### src/rtl/ifetch_buffer_if.sv
// Fetch-unit bus bundle: instruction memory request/response, redirect and decode handshake.
// The master modport is the fetch buffer; the slave modport is the memory/decode environment.
interface ifetch_buffer_if #(
  parameter int unsigned ADDR_W = 32,
  parameter int unsigned INST_W = 32
);
  logic              mem_req_o;
  logic [ADDR_W-1:0] mem_addr_o;
  logic              mem_ready_i;
  logic              mem_rvalid_i;
  logic [INST_W-1:0] mem_rdata_i;
  logic              redirect_i;
  logic [ADDR_W-1:0] redirect_pc_i;
  logic              inst_valid_o;
  logic [INST_W-1:0] inst_o;
  logic [ADDR_W-1:0] pc_o;
  logic              inst_ready_i;

  modport master (
    output mem_req_o, mem_addr_o, inst_valid_o, inst_o, pc_o,
    input  mem_ready_i, mem_rvalid_i, mem_rdata_i, redirect_i, redirect_pc_i, inst_ready_i
  );

  modport slave (
    input  mem_req_o, mem_addr_o, inst_valid_o, inst_o, pc_o,
    output mem_ready_i, mem_rvalid_i, mem_rdata_i, redirect_i, redirect_pc_i, inst_ready_i
  );
endinterface

### src/rtl/ifetch_buffer.sv
// Pipelined instruction fetch front end: sequential requests, in-order responses buffered with
// their PCs in a FIFO, and a single-cycle redirect that flushes buffered and in-flight fetches.
module ifetch_buffer #(
  parameter int unsigned       ADDR_W   = 32,
  parameter int unsigned       INST_W   = 32,
  parameter int unsigned       DEPTH    = 4,
  parameter logic [ADDR_W-1:0] RESET_PC = '0
) (
  input logic             clk,
  input logic             rst,
  ifetch_buffer_if.master bus
);

  localparam int unsigned       CntW  = $clog2(DEPTH + 1);
  localparam int unsigned       PtrW  = $clog2(DEPTH);
  localparam int unsigned       SumW  = CntW + 2;
  localparam logic [ADDR_W-1:0] PcInc = ADDR_W'(INST_W / 8);

  logic [ADDR_W-1:0] fetch_pc_q, fetch_pc_d;
  logic [ADDR_W-1:0] resp_pc_q, resp_pc_d;
  logic [CntW-1:0]   count_q, count_d;
  logic [CntW-1:0]   outstanding_q, outstanding_d;
  logic [CntW-1:0]   drop_cnt_q, drop_cnt_d;
  logic [PtrW-1:0]   rd_ptr_q, rd_ptr_d;
  logic [PtrW-1:0]   wr_ptr_q, wr_ptr_d;
  logic [ADDR_W-1:0] pc_mem_q   [DEPTH];
  logic [INST_W-1:0] inst_mem_q [DEPTH];

  logic [SumW-1:0] slots_used;
  logic            issue;
  logic            pop;
  logic            push;
  logic            discard;
  logic            resp_tracked;

  // Every slot counts: buffered, live in flight, and in flight but doomed.
  assign slots_used = SumW'(count_q) + SumW'(outstanding_q) + SumW'(drop_cnt_q);

  assign bus.mem_req_o    = !rst && !bus.redirect_i && (slots_used < SumW'(DEPTH));
  assign bus.mem_addr_o   = fetch_pc_q;
  assign bus.inst_valid_o = (count_q != '0) && !bus.redirect_i;
  assign bus.inst_o       = inst_mem_q[rd_ptr_q];
  assign bus.pc_o         = pc_mem_q[rd_ptr_q];

  assign issue        = bus.mem_req_o && bus.mem_ready_i;
  assign pop          = bus.inst_valid_o && bus.inst_ready_i;
  assign discard      = bus.mem_rvalid_i && (drop_cnt_q != '0);
  assign push         = bus.mem_rvalid_i && (drop_cnt_q == '0) && (outstanding_q != '0) &&
                        !bus.redirect_i;
  assign resp_tracked = bus.mem_rvalid_i && ((drop_cnt_q != '0) || (outstanding_q != '0));

  always_comb begin
    fetch_pc_d    = fetch_pc_q;
    resp_pc_d     = resp_pc_q;
    count_d       = count_q;
    outstanding_d = outstanding_q;
    drop_cnt_d    = drop_cnt_q;
    rd_ptr_d      = rd_ptr_q;
    wr_ptr_d      = wr_ptr_q;
    if (bus.redirect_i) begin
      fetch_pc_d    = bus.redirect_pc_i;
      resp_pc_d     = bus.redirect_pc_i;
      count_d       = '0;
      rd_ptr_d      = '0;
      wr_ptr_d      = '0;
      outstanding_d = '0;
      // Live fetches become doomed; a response landing this cycle retires one of them.
      drop_cnt_d    = drop_cnt_q + outstanding_q - CntW'(resp_tracked);
    end else begin
      if (issue) begin
        fetch_pc_d = fetch_pc_q + PcInc;
      end
      if (push) begin
        resp_pc_d = resp_pc_q + PcInc;
        wr_ptr_d  = wr_ptr_q + PtrW'(1);
      end
      if (pop) begin
        rd_ptr_d = rd_ptr_q + PtrW'(1);
      end
      count_d       = count_q + CntW'(push) - CntW'(pop);
      outstanding_d = outstanding_q + CntW'(issue) - CntW'(push);
      drop_cnt_d    = drop_cnt_q - CntW'(discard);
    end
  end

  always_ff @(posedge clk or posedge rst) begin
    if (rst) begin
      fetch_pc_q    <= RESET_PC;
      resp_pc_q     <= RESET_PC;
      count_q       <= '0;
      outstanding_q <= '0;
      drop_cnt_q    <= '0;
      rd_ptr_q      <= '0;
      wr_ptr_q      <= '0;
      for (int i = 0; i < int'(DEPTH); i++) begin
        pc_mem_q[i]   <= '0;
        inst_mem_q[i] <= '0;
      end
    end else begin
      fetch_pc_q    <= fetch_pc_d;
      resp_pc_q     <= resp_pc_d;
      count_q       <= count_d;
      outstanding_q <= outstanding_d;
      drop_cnt_q    <= drop_cnt_d;
      rd_ptr_q      <= rd_ptr_d;
      wr_ptr_q      <= wr_ptr_d;
      if (push) begin
        pc_mem_q[wr_ptr_q]   <= resp_pc_q;
        inst_mem_q[wr_ptr_q] <= bus.mem_rdata_i;
      end
    end
  end

endmodule

### src/flat_wrapper.sv
// flat-port wrapper written by rule: the top's interface ports become plain ports
module ifetch_buffer_flat 
#(
  parameter int unsigned       ADDR_W   = 32,
  parameter int unsigned       INST_W   = 32,
  parameter int unsigned       DEPTH    = 4,
  parameter logic [ADDR_W-1:0] RESET_PC = '0
)
  (clk, rst, bus_mem_req_o, bus_mem_addr_o, bus_inst_valid_o, bus_inst_o, bus_pc_o, bus_mem_ready_i, bus_mem_rvalid_i, bus_mem_rdata_i, bus_redirect_i, bus_redirect_pc_i, bus_inst_ready_i);
  ifetch_buffer_if #(.ADDR_W(ADDR_W), .INST_W(INST_W)) bus_i ();
  input logic clk;
  input logic rst;
  output wire logic [$bits(bus_i.mem_req_o)-1:0] bus_mem_req_o;
  output wire logic [$bits(bus_i.mem_addr_o)-1:0] bus_mem_addr_o;
  output wire logic [$bits(bus_i.inst_valid_o)-1:0] bus_inst_valid_o;
  output wire logic [$bits(bus_i.inst_o)-1:0] bus_inst_o;
  output wire logic [$bits(bus_i.pc_o)-1:0] bus_pc_o;
  input wire logic [$bits(bus_i.mem_ready_i)-1:0] bus_mem_ready_i;
  input wire logic [$bits(bus_i.mem_rvalid_i)-1:0] bus_mem_rvalid_i;
  input wire logic [$bits(bus_i.mem_rdata_i)-1:0] bus_mem_rdata_i;
  input wire logic [$bits(bus_i.redirect_i)-1:0] bus_redirect_i;
  input wire logic [$bits(bus_i.redirect_pc_i)-1:0] bus_redirect_pc_i;
  input wire logic [$bits(bus_i.inst_ready_i)-1:0] bus_inst_ready_i;
  assign bus_mem_req_o = bus_i.mem_req_o;
  assign bus_mem_addr_o = bus_i.mem_addr_o;
  assign bus_inst_valid_o = bus_i.inst_valid_o;
  assign bus_inst_o = bus_i.inst_o;
  assign bus_pc_o = bus_i.pc_o;
  assign bus_i.mem_ready_i = bus_mem_ready_i;
  assign bus_i.mem_rvalid_i = bus_mem_rvalid_i;
  assign bus_i.mem_rdata_i = bus_mem_rdata_i;
  assign bus_i.redirect_i = bus_redirect_i;
  assign bus_i.redirect_pc_i = bus_redirect_pc_i;
  assign bus_i.inst_ready_i = bus_inst_ready_i;
  ifetch_buffer #(.ADDR_W(ADDR_W), .INST_W(INST_W), .DEPTH(DEPTH), .RESET_PC(RESET_PC)) u_core (.clk(clk), .rst(rst), .bus(bus_i));
endmodule
### config.mk
export PLATFORM = asap7
export DESIGN_NAME = ifetch_buffer_flat
export DESIGN_NICKNAME = d
export VERILOG_FILES = /design/src/rtl/ifetch_buffer_if.sv /design/src/rtl/ifetch_buffer.sv /design/src/flat_wrapper.sv
export SDC_FILE = /design/constraint.sdc
export NUM_CORES = 1
export LEC_CHECK = 0
export ABC_AREA = 0
export BUFFER_PORTS_ARGS = -buffer_cell BUFx2_ASAP7_75t_R
export CAP_MARGIN = 20
export CELL_PAD_IN_SITES_DETAIL_PLACEMENT = 0
export CELL_PAD_IN_SITES_GLOBAL_PLACEMENT = 1
export CORE_AREA = 0.8 0.8 24.9 25.1
export CORNER = BC
export CTS_CLUSTER_SIZE = 8
export DETAILED_ROUTE_END_ITERATION = 10
export DIE_AREA = 0 0 25.7 25.9
export PLACE_DENSITY_LB_ADDON = 0.25
export SYNTH_ARGS = -nofsm -noshare
export SYNTH_HDL_FRONTEND = slang
export SYNTH_SLANG_ARGS = --single-unit
### constraint.sdc
# times in ps, capacitances in fF
create_clock -name clk -period 1014 [get_ports clk]
set_input_delay 101.4 -clock clk [delete_from_list [all_inputs] [get_ports clk]]
set_output_delay 101.4 -clock clk [all_outputs]
set_load 1 [all_outputs]
# Yosys cells after proc, flatten, opt, wreduce, memory -nomap -nowiden

Index checks and enable logic that the tools add are counted.
W data, S select, Z words.

Flip-flop bits (word level): 333
Output and inout bits: 98
Logic and storage cells: 76

Add/subtract/negate cells: 13
Magnitude comparators: 4
Mux-type cells: 21
Bitwise gates (word level): 2
Reductions and logical operators: 21

Operators with widths:

| cell                    | number |
|---|---|
| $mux W32                | 9 |
| $bwmux W128             | 2 |
| $bmux W32 S2            | 2 |
| $add A32 B3 Y32 const B | 2 |
| $demux W32 S2           | 1 |
| $sub A3 B1 Y3           | 4 |
| $logic_and A1 B1 Y1     | 11 |
| $mux W3                 | 3 |
| $reduce_bool A3 Y1      | 3 |
| $mux W2                 | 4 |
| $add A3 B1 Y3           | 2 |
| $ge A3 B3 Y1 const B    | 2 |
| $not A2 Y3              | 2 |
| $reduce_bool A2 Y1      | 3 |
| $add A5 B3 Y5           | 1 |
| $lt A5 B3 Y1 const B    | 1 |
| $add A2 B1 Y2 const B   | 2 |
| $add A3 B3 Y4           | 1 |
| $add A3 B3 Y3           | 1 |
| $logic_not A3 Y1        | 1 |
| $lt A3 B1 Y1 const B    | 1 |
| $logic_not A1 Y1        | 2 |
| $logic_or A1 B1 Y1      | 1 |

# Depth between registers and ports, before layout

Gate-level depths: netlist of run 1.

Depth after elaboration: 8
Depth in mapped cells: 9
Gate-level depth less buffers: 9

# Worst setup path before layout of run 1

OpenSTA, ideal clock, no wires.

Path type: input-to-output
Start: input rst
End: output bus_mem_req_o
Data arrival time: 941.9 ps
Required time: 912.6 ps
Slack: -29.3 ps
Stages on the path: 3
Cell sequence: INVx1 AND4x1 AND3x1

Word-level cells in the longest chain between the ends: 3

Ends and longest elaborated chain:

| item                             | RTL line            | text |
|---|---|---|
| start, declared                  | flat_wrapper.sv:12  | `input logic rst;` |
| $logic_not A1 Y1                 | ifetch_buffer.sv:39 | `assign bus.mem_req_o = !rst && !bus.redirect_i && (slots_used < SumW'(DEPTH));` |
| $logic_and A1 B1 Y1 (2 in a row) | ifetch_buffer.sv:39 |  |
| end, declared                    | flat_wrapper.sv:13  | `output wire logic [$bits(bus_i.mem_req_o)-1:0] bus_mem_req_o;` |

No other way between the ends.

# Final worst setup path of run 1

Start: register u_core.rd_ptr_q[0]
End: output bus_inst_o[25]

Word-level cells in the longest chain between the ends: 4

Ends and longest elaborated chain:

| item                                        | RTL line             | text |
|---|---|---|
| start, declared                             | ifetch_buffer.sv:24  | `logic [PtrW-1:0] rd_ptr_q, rd_ptr_d;` |
| start signal, assigned                      | ifetch_buffer.sv:105 | `rd_ptr_q <= rd_ptr_d;` |
| $not A2 Y3 (implied by the code)            | ifetch_buffer.sv:42  | `assign bus.inst_o = inst_mem_q[rd_ptr_q];` |
| $bmux W32 S2                                | ifetch_buffer.sv:42  |  |
| $mux W32 (implied by the code) (2 in a row) | ifetch_buffer.sv:42  |  |
| end, declared                               | flat_wrapper.sv:16   | `output wire logic [$bits(bus_i.inst_o)-1:0] bus_inst_o;` |

No other way between the ends. The select of a mux whose other input is x is not followed.

==> impl_metrics.yaml, run 1 <==
synth:
  ys_top_cells_by_area: "DFFASRHQNx1 (48%), NAND2x1 (7.4%), OA21x2 (7.2%), AO21x1 (4.5%), AOI21x1 (4.1%)"
  ys_ff_latch: 331
  avgSynthCellArea_um2: 0.1471
  synth.distinct_cells: 38
  syn_inst: 1760
  yosysWarnings: 1
  synth_top_cell_area_share: 0.4848
  seq_area_frac_synth: 0.4848
  synth_top_cell_by_area: "DFFASRHQNx1"
  syn-cell-area_um2: 258.8
critical_path:
  max_stage_delay_ps: 53
  crit_fanout: 120
  regToRegSetupSlack_ps: 635
  arrival_ps: 330
  critPathSlowestCell: "OA211x2"
  cp-end-kind: "output port"
  path_class: "reg -> out"
  worstPathRequired_ps: 913
  path_cells: "BUFx3, BUFx6f, OA211x2, AO21x1, BUFx2"
  start_kind: "register"
  crit_family: "buffers and inverters"
  path_buf_inv: 3
clock_network:
  clockBufferDepth: 3
  cts.clk_slew.worst_paths_ps: 9
  cts_setup_buffers: 0
  cts_hold_buf: 0
  ctsRootBufferMaster: "BUFx8"
  numCtsBuffers: 47
  cts_tree: "done"
  cts.htree.levels: 2
  cts_resized: 0
  clk_latency_ps: 73
  clock_sinks: 331
floorplanning:
  die_area_um2: 665.6
  row_count: 89
  start_util: 0.4472
  die_w_um: 25.70
  die-height_um: 25.90
  boundaryPins: 168
  core_um2: 578.7
global_route:
  grt_max_degree: 121
  gr-usage-all-layers: 0.1029
  grt_pass1_wl_mm: 8.838
  grt.overflow.total: 0
  grt_pass1_vias: 16000
timing:
  finalCritPeriodShare: 0.4252
  hold_viol: 0
  tightest_slew_ps: 233.0
  fin_crit_ps: 431.2
  slew_viol_final: 0
  fmax_mhz: 2319
  relSlewSlack: 0.2720
  fin_skew_ps: 8.038
  rsz0062_at_grt: "no"
  finalSetupViolCount: 0
  layout_setup_ws_ps: 582.8
  tns_ps: 0
final_layout:
  areaGrowthSynthToFinish_pct: 15.15
  final_nets: 2261
  insertedDiodeCount: 0
  drive_above_1_share: 0.3440
power_and_ir_drop:
  p_per_area_nw_per_um2: 5256
  leakage_uw: 0.1864
  irDropWorstVdd_mv: 1.794
drt:
  routed_wl_mm: 5.714
  firstDrtPassIters: 4
  vias_per_cell: 7.439
  drc: 0
  ant_nets: 0
  first_iter_violations: 357
  post_drt_wl_per_cell_um: 2.414
  num_vias: 17610
placement:
  routabilityCongestion: 0.5381
  dp_hpwl_mm: 3.666
  numPortBuffers: 167
  dp_slack_ps: 538.3
run:
  max_cap_viol_count: 0
hold_path:
  min_path_type: "in -> async"
status:
  outcome: "completed"
registers in the layout, summed over array words and instances, names as in the netlist:
signal,flops
u_core.rd_ptr_q,2
u_core.wr_ptr_q,2
u_core.bus.mem_addr_o,31
u_core.resp_pc_q,31
u_core.outstanding_q,3
u_core.drop_cnt_q,3
u_core.pc_mem_q,128
u_core.count_q,3
u_core.inst_mem_q,128
worst paths after layout:
check	start	cells after the start	endpoint
worst max-delay path	u_core.rd_ptr_q[0]$_DFFE_PP0P_	5	bus_inst_o[25]
worst min-delay path	rst	2	u_core.inst_mem_q[102]$_DFFE_PP0P_
worst max register to register	u_core.drop_cnt_q[1]$_DFF_PP0_	7	u_core.inst_mem_q[121]$_DFFE_PP0P_
worst min register to register	u_core.pc_mem_q[90]$_DFFE_PP0P_	1	u_core.pc_mem_q[90]$_DFFE_PP0P_
max in group asynchronous	rst	4	u_core.pc_mem_q[41]$_DFFE_PP0P_
min in group clk	u_core.pc_mem_q[90]$_DFFE_PP0P_	1	u_core.pc_mem_q[90]$_DFFE_PP0P_
worst reg2reg max path, stage by stage (launching register included):
cell	delay, ps
DFFASRHQNx1	62
AND4x1	42
AND2x4	23
NAND2x1	14
OR3x4	64
BUFx3	84
NAND2x1	52
OA21x2	19
Yosys cell counts (all sizes together):
library cell    n
AND2          115
AND3           19
AND4            7
AO21          134
AO22            3
AO221           1
AO32           11
AOI21          90
AOI211          3
AOI22           1
AOI221          1
BUF           137
DFFASRHQN     331
FA              3
INV           120
MAJ             2
NAND2         220
NAND3           2
NOR2           11
NOR3            1
OA21          182
OA211          66
OAI21          85
OAI22           1
OR2           105
OR3            38
OR4            24
OR5             6
TIEHI           1
XNOR2          25
XOR2           15
power by group:
part / switching [µW] / internal (µW)
Clock: 216 / 417
Sequential: 48.3 / 452
Combinational: 209 / 224
Total: 473 / 1090
cells by family after synthesis:
| group | share of synthesized area |
|---|---|
| adder cells (fa/ha/maj) | 0.003380 |
| AO/OA/AOI/OAI | 0.2367 |
| flip-flops | 0.4848 |
| XOR/XNOR | 0.02484 |
| AND/OR/NAND/NOR | 0.1888 |
| buffers and inverters | 0.06135 |
| other | 0.0001690 |
layout by cell type, fill, tap and decap left out, drive strengths merged, types with 3 or more instances in the layout:
cell type  count
AND2         115
AND3          19
AND4           7
AO21         134
AO22           3
AO32          11
AOI21         90
AOI211         3
BUF          235
DFFASRHQN    331
FA             3
INV          121
NAND2        220
NOR2          11
OA21         182
OA211         66
OAI21         85
OR2          105
OR3           38
OR4           24
OR5            6
TIEHI        331
XNOR2         25
XOR2          15
per-stage QoR:
| stage | util | instance area (µm²) | instances | power, µW | hold slack [ps] |
|---|---|---|---|---|---|
| global placement | 0.4867 | 281.7 | 2313 | 944.2 | 37.92 |
| finish | 0.5150 | 298.0 | 2367 | 1566 | 36.44 |
| CTS | 0.5139 | 297.4 | 2365 | 1573 | 36.23 |
| detailed placement | 0.4878 | 282.3 | 2315 | 940.4 | 38.29 |
| floorplan | - | 273.3 | 2090 | 833.0 | 36.80 |
| global route | 0.5150 | 298.0 | 2367 | 1615 | 34.56 |
routing by layer:
metal  part of all wire  vias to the layer above  global-route usage  wire, µm
M1                    -                     6358                   -         -
M3                 0.49                      920              0.2060      2775
M4                0.078                      149             0.02320       444
M2                 0.41                    10180              0.2549      2345
M6                    0                        0                   0         0
M7                    0                        -                   0         0
M5                0.026                        0             0.02028       149
area by class of cell:
type / count / area [µm²]
Fill cell: 3039 / 280.7
Timing Repair Buffer: 186 / 14.94
Multi-Input combinational cell: 1171 / 117.5
Clock inverter: 1 / 0.08748
Tap cell: 178 / 5.190
Tie cell: 331 / 14.48
Clock buffer: 49 / 14.99
Sequential cell: 331 / 125.5
Inverter: 120 / 5.351
(Power assumes the default switching activity.)
==> run 2: changes to the inputs <==
==> constraint.sdc (replaced) <==
# times in ps, capacitances in fF
create_clock -name clk -period 360 [get_ports clk]
set_input_delay 36 -clock clk [delete_from_list [all_inputs] [get_ports clk]]
set_output_delay 36 -clock clk [all_outputs]
set_load 1 [all_outputs]
==> impl_metrics.yaml, run 2 (synthesis gave the netlist of run 1 again) <==
status:
  outcome: "completed"
power_and_ir_drop:
  irDropWorstVdd_mv: 4.820
  leakage_uw: 0.1966
  p_per_area_nw_per_um2: 14270
final_layout:
  final_nets: 2449
  fillers: 3036
  final_cell_mix: "BUFx2 (337), DFFASRHQNx1 (331), TIEHIx1 (331)"
  final_common_cell: "BUFx2"
  multiInputGateArea_um2: 117.6
  instances_no_fill: 2556
  largestRegisters: "u_core.inst_mem_q (128), u_core.pc_mem_q (128)"
  insertedDiodeCount: 0
  ff_latch_area_um2: 125.5
  areaGrowthSynthToFinish_pct: 20.62
  drive_above_1_share: 0.3961
critical_path:
  path_class: "reg -> out"
  rr_worst_depth: 7
  start_kind: "register"
  crit_fanout: 40
  cp-end-kind: "output port"
  worstPathRequired_ps: 324
  arrival_ps: 301
drt:
  dr_wl_m3_mm: 2.955
  routed_wl_mm: 5.965
  num_vias: 18680
  drc: 0
  wl_m4_um: 586
  top_layer: "M5"
  firstDrtPassIters: 4
  vias_per_cell: 7.309
  ant_nets: 0
  first_iter_violations: 387
  wl_m2_mm: 2.281
  post_drt_wl_per_cell_um: 2.334
floorplanning:
  die_area_um2: 665.6
  die_w_um: 25.70
  die-height_um: 25.90
  boundaryPins: 168
  core_um2: 578.7
  start_util: 0.4472
  row_count: 89
clock_network:
  clockBufferDepth: 3
  cts_tree: "done"
  ctsRootBufferMaster: "BUFx8"
  numCtsBuffers: 47
  cts.htree.levels: 2
  cts.clk_slew.worst_paths_ps: 8
  clock_sinks: 331
  cts_hold_buf: 168
  cts_setup_buffers: 0
  clk_latency_ps: 75
  cts_resized: 0
timing:
  finalSetupViolCount: 0
  tns_ps: 0
  fin_crit_ps: 337.2
  tightest_slew_ps: 299.1
  slew_viol_final: 0
  hold_viol: 0
  fin_skew_ps: 8.224
  fmax_mhz: 2965
  relSlewSlack: 0.06520
  rsz0062_at_grt: "no"
  finalCritPeriodShare: 0.9367
run:
  max_cap_viol_count: 0
global_route:
  grt_pass1_wl_mm: 9.322
  grt_pass1_vias: 17050
  gr-usage-all-layers: 0.1079
  grt_max_degree: 106
  grt.overflow.total: 0
placement:
  numPortBuffers: 167
  dp_cells: 2334
  routabilityCongestion: 0.5684
  dp_hpwl_mm: 3.758
hold_path:
  min_path_type: "in -> reg"
  hold_path_depth: 4
run 2: cell types whose count changed in the layout (fill, tap and decap cells not counted):
cell        change
INVx8           +1
BUFx2         +170
OR3x2           -2
BUFx3          +10
BUFx6f         +11
CKINVDCx12      +1
BUFx16f         -4
OR3x4           +2
run 2: where the power goes:
part	internal [µW]	switching, µW
Sequential	1280	137
Clock	1160	626
Combinational	654	599
Total	3090	1360
run 2: final cells by class:
| cell class | instances | area share |
|---|---|---|
| well taps | 178 | 0.01663 |
| tie cells | 331 | 0.04637 |
| multi-input cells | 1171 | 0.3766 |
| repair buffers | 374 | 0.09242 |
| inverters | 120 | 0.01714 |
| flip-flops and latches | 331 | 0.4019 |
| clock buffers | 48 | 0.04698 |
| clock inverters | 3 | 0.001961 |
run 2: metal layers:
metal | track usage | vias up
M1 | - | 6735
M2 | 0.2597 | 10700
M3 | 0.2216 | 1089
M4 | 0.02469 | 159
M5 | 0.02191 | 0
M6 | 0 | 0
M7 | 0 | -
run 2: worst max-delay path, cell delays in order, from the launching register on:
cell	delay, ps
DFFASRHQNx1	41
INVx1	53
BUFx6f	38
OA211x2	43
AO21x1	19
BUFx2	16
run 2: path summary, 6_finish.rpt:
check / startpoint / end / slack [ps]
min: bus_mem_rdata_i[18] / u_core.inst_mem_q[18]$_DFFE_PP0P_ / 4
max reg2reg: u_core.drop_cnt_q[0]$_DFF_PP0_ / u_core.inst_mem_q[122]$_DFFE_PP0P_ / 56
min reg2reg: u_core.pc_mem_q[85]$_DFFE_PP0P_ / u_core.pc_mem_q[85]$_DFFE_PP0P_ / 38
max: u_core.rd_ptr_q[1]$_DFFE_PP0P_ / bus_pc_o[13] / 23
max in group asynchronous: rst / u_core.count_q[0]$_DFF_PP0_ / 249
min in group asynchronous: rst / u_core.inst_mem_q[67]$_DFFE_PP0P_ / 17
run 2: per-stage QoR:
stage	util	area, µm²	total power, µW	setup slack [ps]	hold slack, ps
3_5_place_dp	0.4911	284.2	2645	70.44	38.24
3_3_place_gp	0.4911	284.2	2640	75.62	37.79
6_report	0.5395	312.2	4454	22.78	4.400
4_1_cts	0.5386	311.7	4474	23.59	0.01004
5_1_grt	0.5395	312.2	4595	12.51	0.7178
2_1_floorplan	-	273.3	2333	7.193	36.80
==> run 3: changes to the inputs <==
--- a/config.mk
+++ b/config.mk
@@ -15,7 +15,7 @@
 export CTS_CLUSTER_SIZE = 8
 export DETAILED_ROUTE_END_ITERATION = 10
 export DIE_AREA = 0 0 25.7 25.9
-export PLACE_DENSITY_LB_ADDON = 0.25
+export PLACE_DENSITY_LB_ADDON = 0.1
 export SYNTH_ARGS = -nofsm -noshare
 export SYNTH_HDL_FRONTEND = slang
 export SYNTH_SLANG_ARGS = --single-unit
==> impl_metrics.yaml, run 3 (synthesis gave the netlist of run 1 again) <==
drt:
  ant_nets: 0
  post_drt_wl_per_cell_um: 2.362
  dr_wl_m3_mm: 2.925
  num_vias: 18600
  first_iter_violations: 294
  wl_m4_um: 516
  firstDrtPassIters: 4
  drc: 0
  wl_m2_mm: 2.436
  vias_per_cell: 7.310
  routed_wl_mm: 6.008
timing:
  finalCritPeriodShare: 0.8918
  slew_viol_final: 20
  relSlewSlack: -0.04306
  layout_setup_ws_ps: 38.95
  rsz0062_at_grt: "no"
  hold_viol: 0
  fin_skew_ps: 7.386
  fin_crit_ps: 321.1
  tns_ps: 0
  tightest_slew_ps: 333.8
  finalSetupViolCount: 0
  fmax_mhz: 3115
critical_path:
  crit_fanout: 194
  path_class: "reg -> out"
  crit_family: "compound AO/OA/AOI/OAI gates"
  max_stage_delay_ps: 53
  start_kind: "register"
  critPathSlowestCell: "DFFASRHQNx1"
  worstPathRequired_ps: 324
  cp-end-kind: "output port"
  path_buf_inv: 2
  path_cells: "BUFx24, OA211x2, AO21x1, BUFx2"
  arrival_ps: 285
clock_network:
  clockBufferDepth: 3
  clk_latency_ps: 73
  cts.htree.levels: 2
  cts_tree: "done"
  cts_setup_buffers: 0
  ctsRootBufferMaster: "BUFx8"
  cts.clk_slew.worst_paths_ps: 8
  clock_sinks: 331
  numCtsBuffers: 47
final_layout:
  multiInputGateArea_um2: 117.6
  ff_latch_area_um2: 125.5
  insertedDiodeCount: 0
  utilization: 0.5375
  fillers: 3056
  final_cell_mix: "BUFx2 (331), DFFASRHQNx1 (331), TIEHIx1 (331)"
  drive_above_1_share: 0.3935
  areaGrowthSynthToFinish_pct: 20.18
  final_nets: 2438
  largestRegisters: "u_core.inst_mem_q (128), u_core.pc_mem_q (128)"
power_and_ir_drop:
  leakage_uw: 0.1955
  combPwrFrac: 0.282
  irDropWorstVdd_mv: 7.662
  p_switching_uw: 1355
  intPower_uw: 3099
  seqPwrFrac: 0.318
  p_per_area_nw_per_um2: 14320
  swShare: 0.3041
  power.share.clock: 0.401
global_route:
  gr-usage-all-layers: 0.1089
  grt_max_degree: 195
  grt.overflow.total: 0
  grt_pass1_vias: 17160
  grt_pass1_wl_mm: 9.426
hold_path:
  min_path_type: "in -> reg"
floorplanning:
  die-height_um: 25.90
  die_area_um2: 665.6
  die_w_um: 25.70
  boundaryPins: 168
  core_um2: 578.7
  start_util: 0.4472
  row_count: 89
placement:
  dp_hpwl_mm: 3.720
  dp_slack_ps: 75.82
  routabilityCongestion: 0.5471
  numPortBuffers: 167
run:
  max_cap_viol_count: 0
status:
  violations: "max-slew violations"
  outcome: "finished, violations left"
[run 3: changes by cell type in the layout (fill, tap and decap cells not counted), sizes merged]
cell,change
BUF,-10
CKINVDC,-1
INV,-1
[run 3: metal layers]
layer	track usage	share of wire
M2	0.2712	0.41
M4	0.02579	0.086
M7	0	0
M5	0.01781	0.022
M6	0	0
M3	0.2188	0.49
[run 3: final cells by class]
cell class                 count  share of cell area
inverter                     120             0.01720
timing repair buffer         363             0.08957
multi-input combinational   1171              0.3782
tie                          331             0.04654
sequential                   331              0.4034
tap                          178             0.01669
clock inverter                 1           0.0002812
clock buffer                  49             0.04818
[run 3: worst reg2reg max path: stages (launching register included)]
cell and delay, ps:
DFFASRHQNx1 60, AND4x1 42, AND2x4 24, NAND2x1 14, OR3x4 57, BUFx6f 45
NAND2x1 22, OA21x2 17
[run 3: what timing repair did]
| action | CTS | global route |
|---|---|---|
| hold buffers | 161 | 3 |
| endpoints found under the setup margin | 0 | 15 |
| endpoints found under the hold margin | 216 | 3 |
| resized for setup | 0 | 1 |
[run 3: final timing paths]
check	from	endpoint	slack [ps]	cells after the start
worst max-delay path	u_core.rd_ptr_q[0]$_DFFE_PP0P_	bus_inst_o[3]	39	4
worst min-delay path	bus_redirect_pc_i[17]	u_core.resp_pc_q[17]$_DFFE_PP0P_	4	5
worst max register to register	u_core.drop_cnt_q[0]$_DFF_PP0_	u_core.inst_mem_q[120]$_DFFE_PP0P_	61	7
worst min register to register	u_core.pc_mem_q[84]$_DFFE_PP0P_	u_core.pc_mem_q[84]$_DFFE_PP0P_	38	1
max in group asynchronous	rst	u_core.resp_pc_q[25]$_DFFE_PP0P_	150	6
min in group asynchronous	rst	u_core.inst_mem_q[63]$_DFFE_PP0P_	19	5
[run 3: metrics by stage]
step / hold WS, ps / power, µW / cell area, µm² / std cells
final: 4.163 / 4454 / 311.1 / 2544
after global routing: 0.5511 / 4598 / 311.1 / 2544
after CTS: 0.01478 / 4478 / 310.8 / 2541
after detailed placement: 38.03 / 2649 / 284.0 / 2330
after global placement: 37.70 / 2645 / 284.0 / 2330
after floorplan: 36.80 / 2333 / 273.3 / 2090
[run 3: power groups by stage]
| stage | combinational (µW) | sequential, µW | clock (µW) |
|---|---|---|---|
| 2_1_floorplan | 942 | 1390 | 0 |
| 3_3_place_gp | 1220 | 1430 | 0 |
| 3_5_place_dp | 1220 | 1430 | 0 |
| 4_1_cts | 1260 | 1410 | 1800 |
| 5_1_grt | 1320 | 1420 | 1860 |
| 6_report | 1250 | 1410 | 1790 |
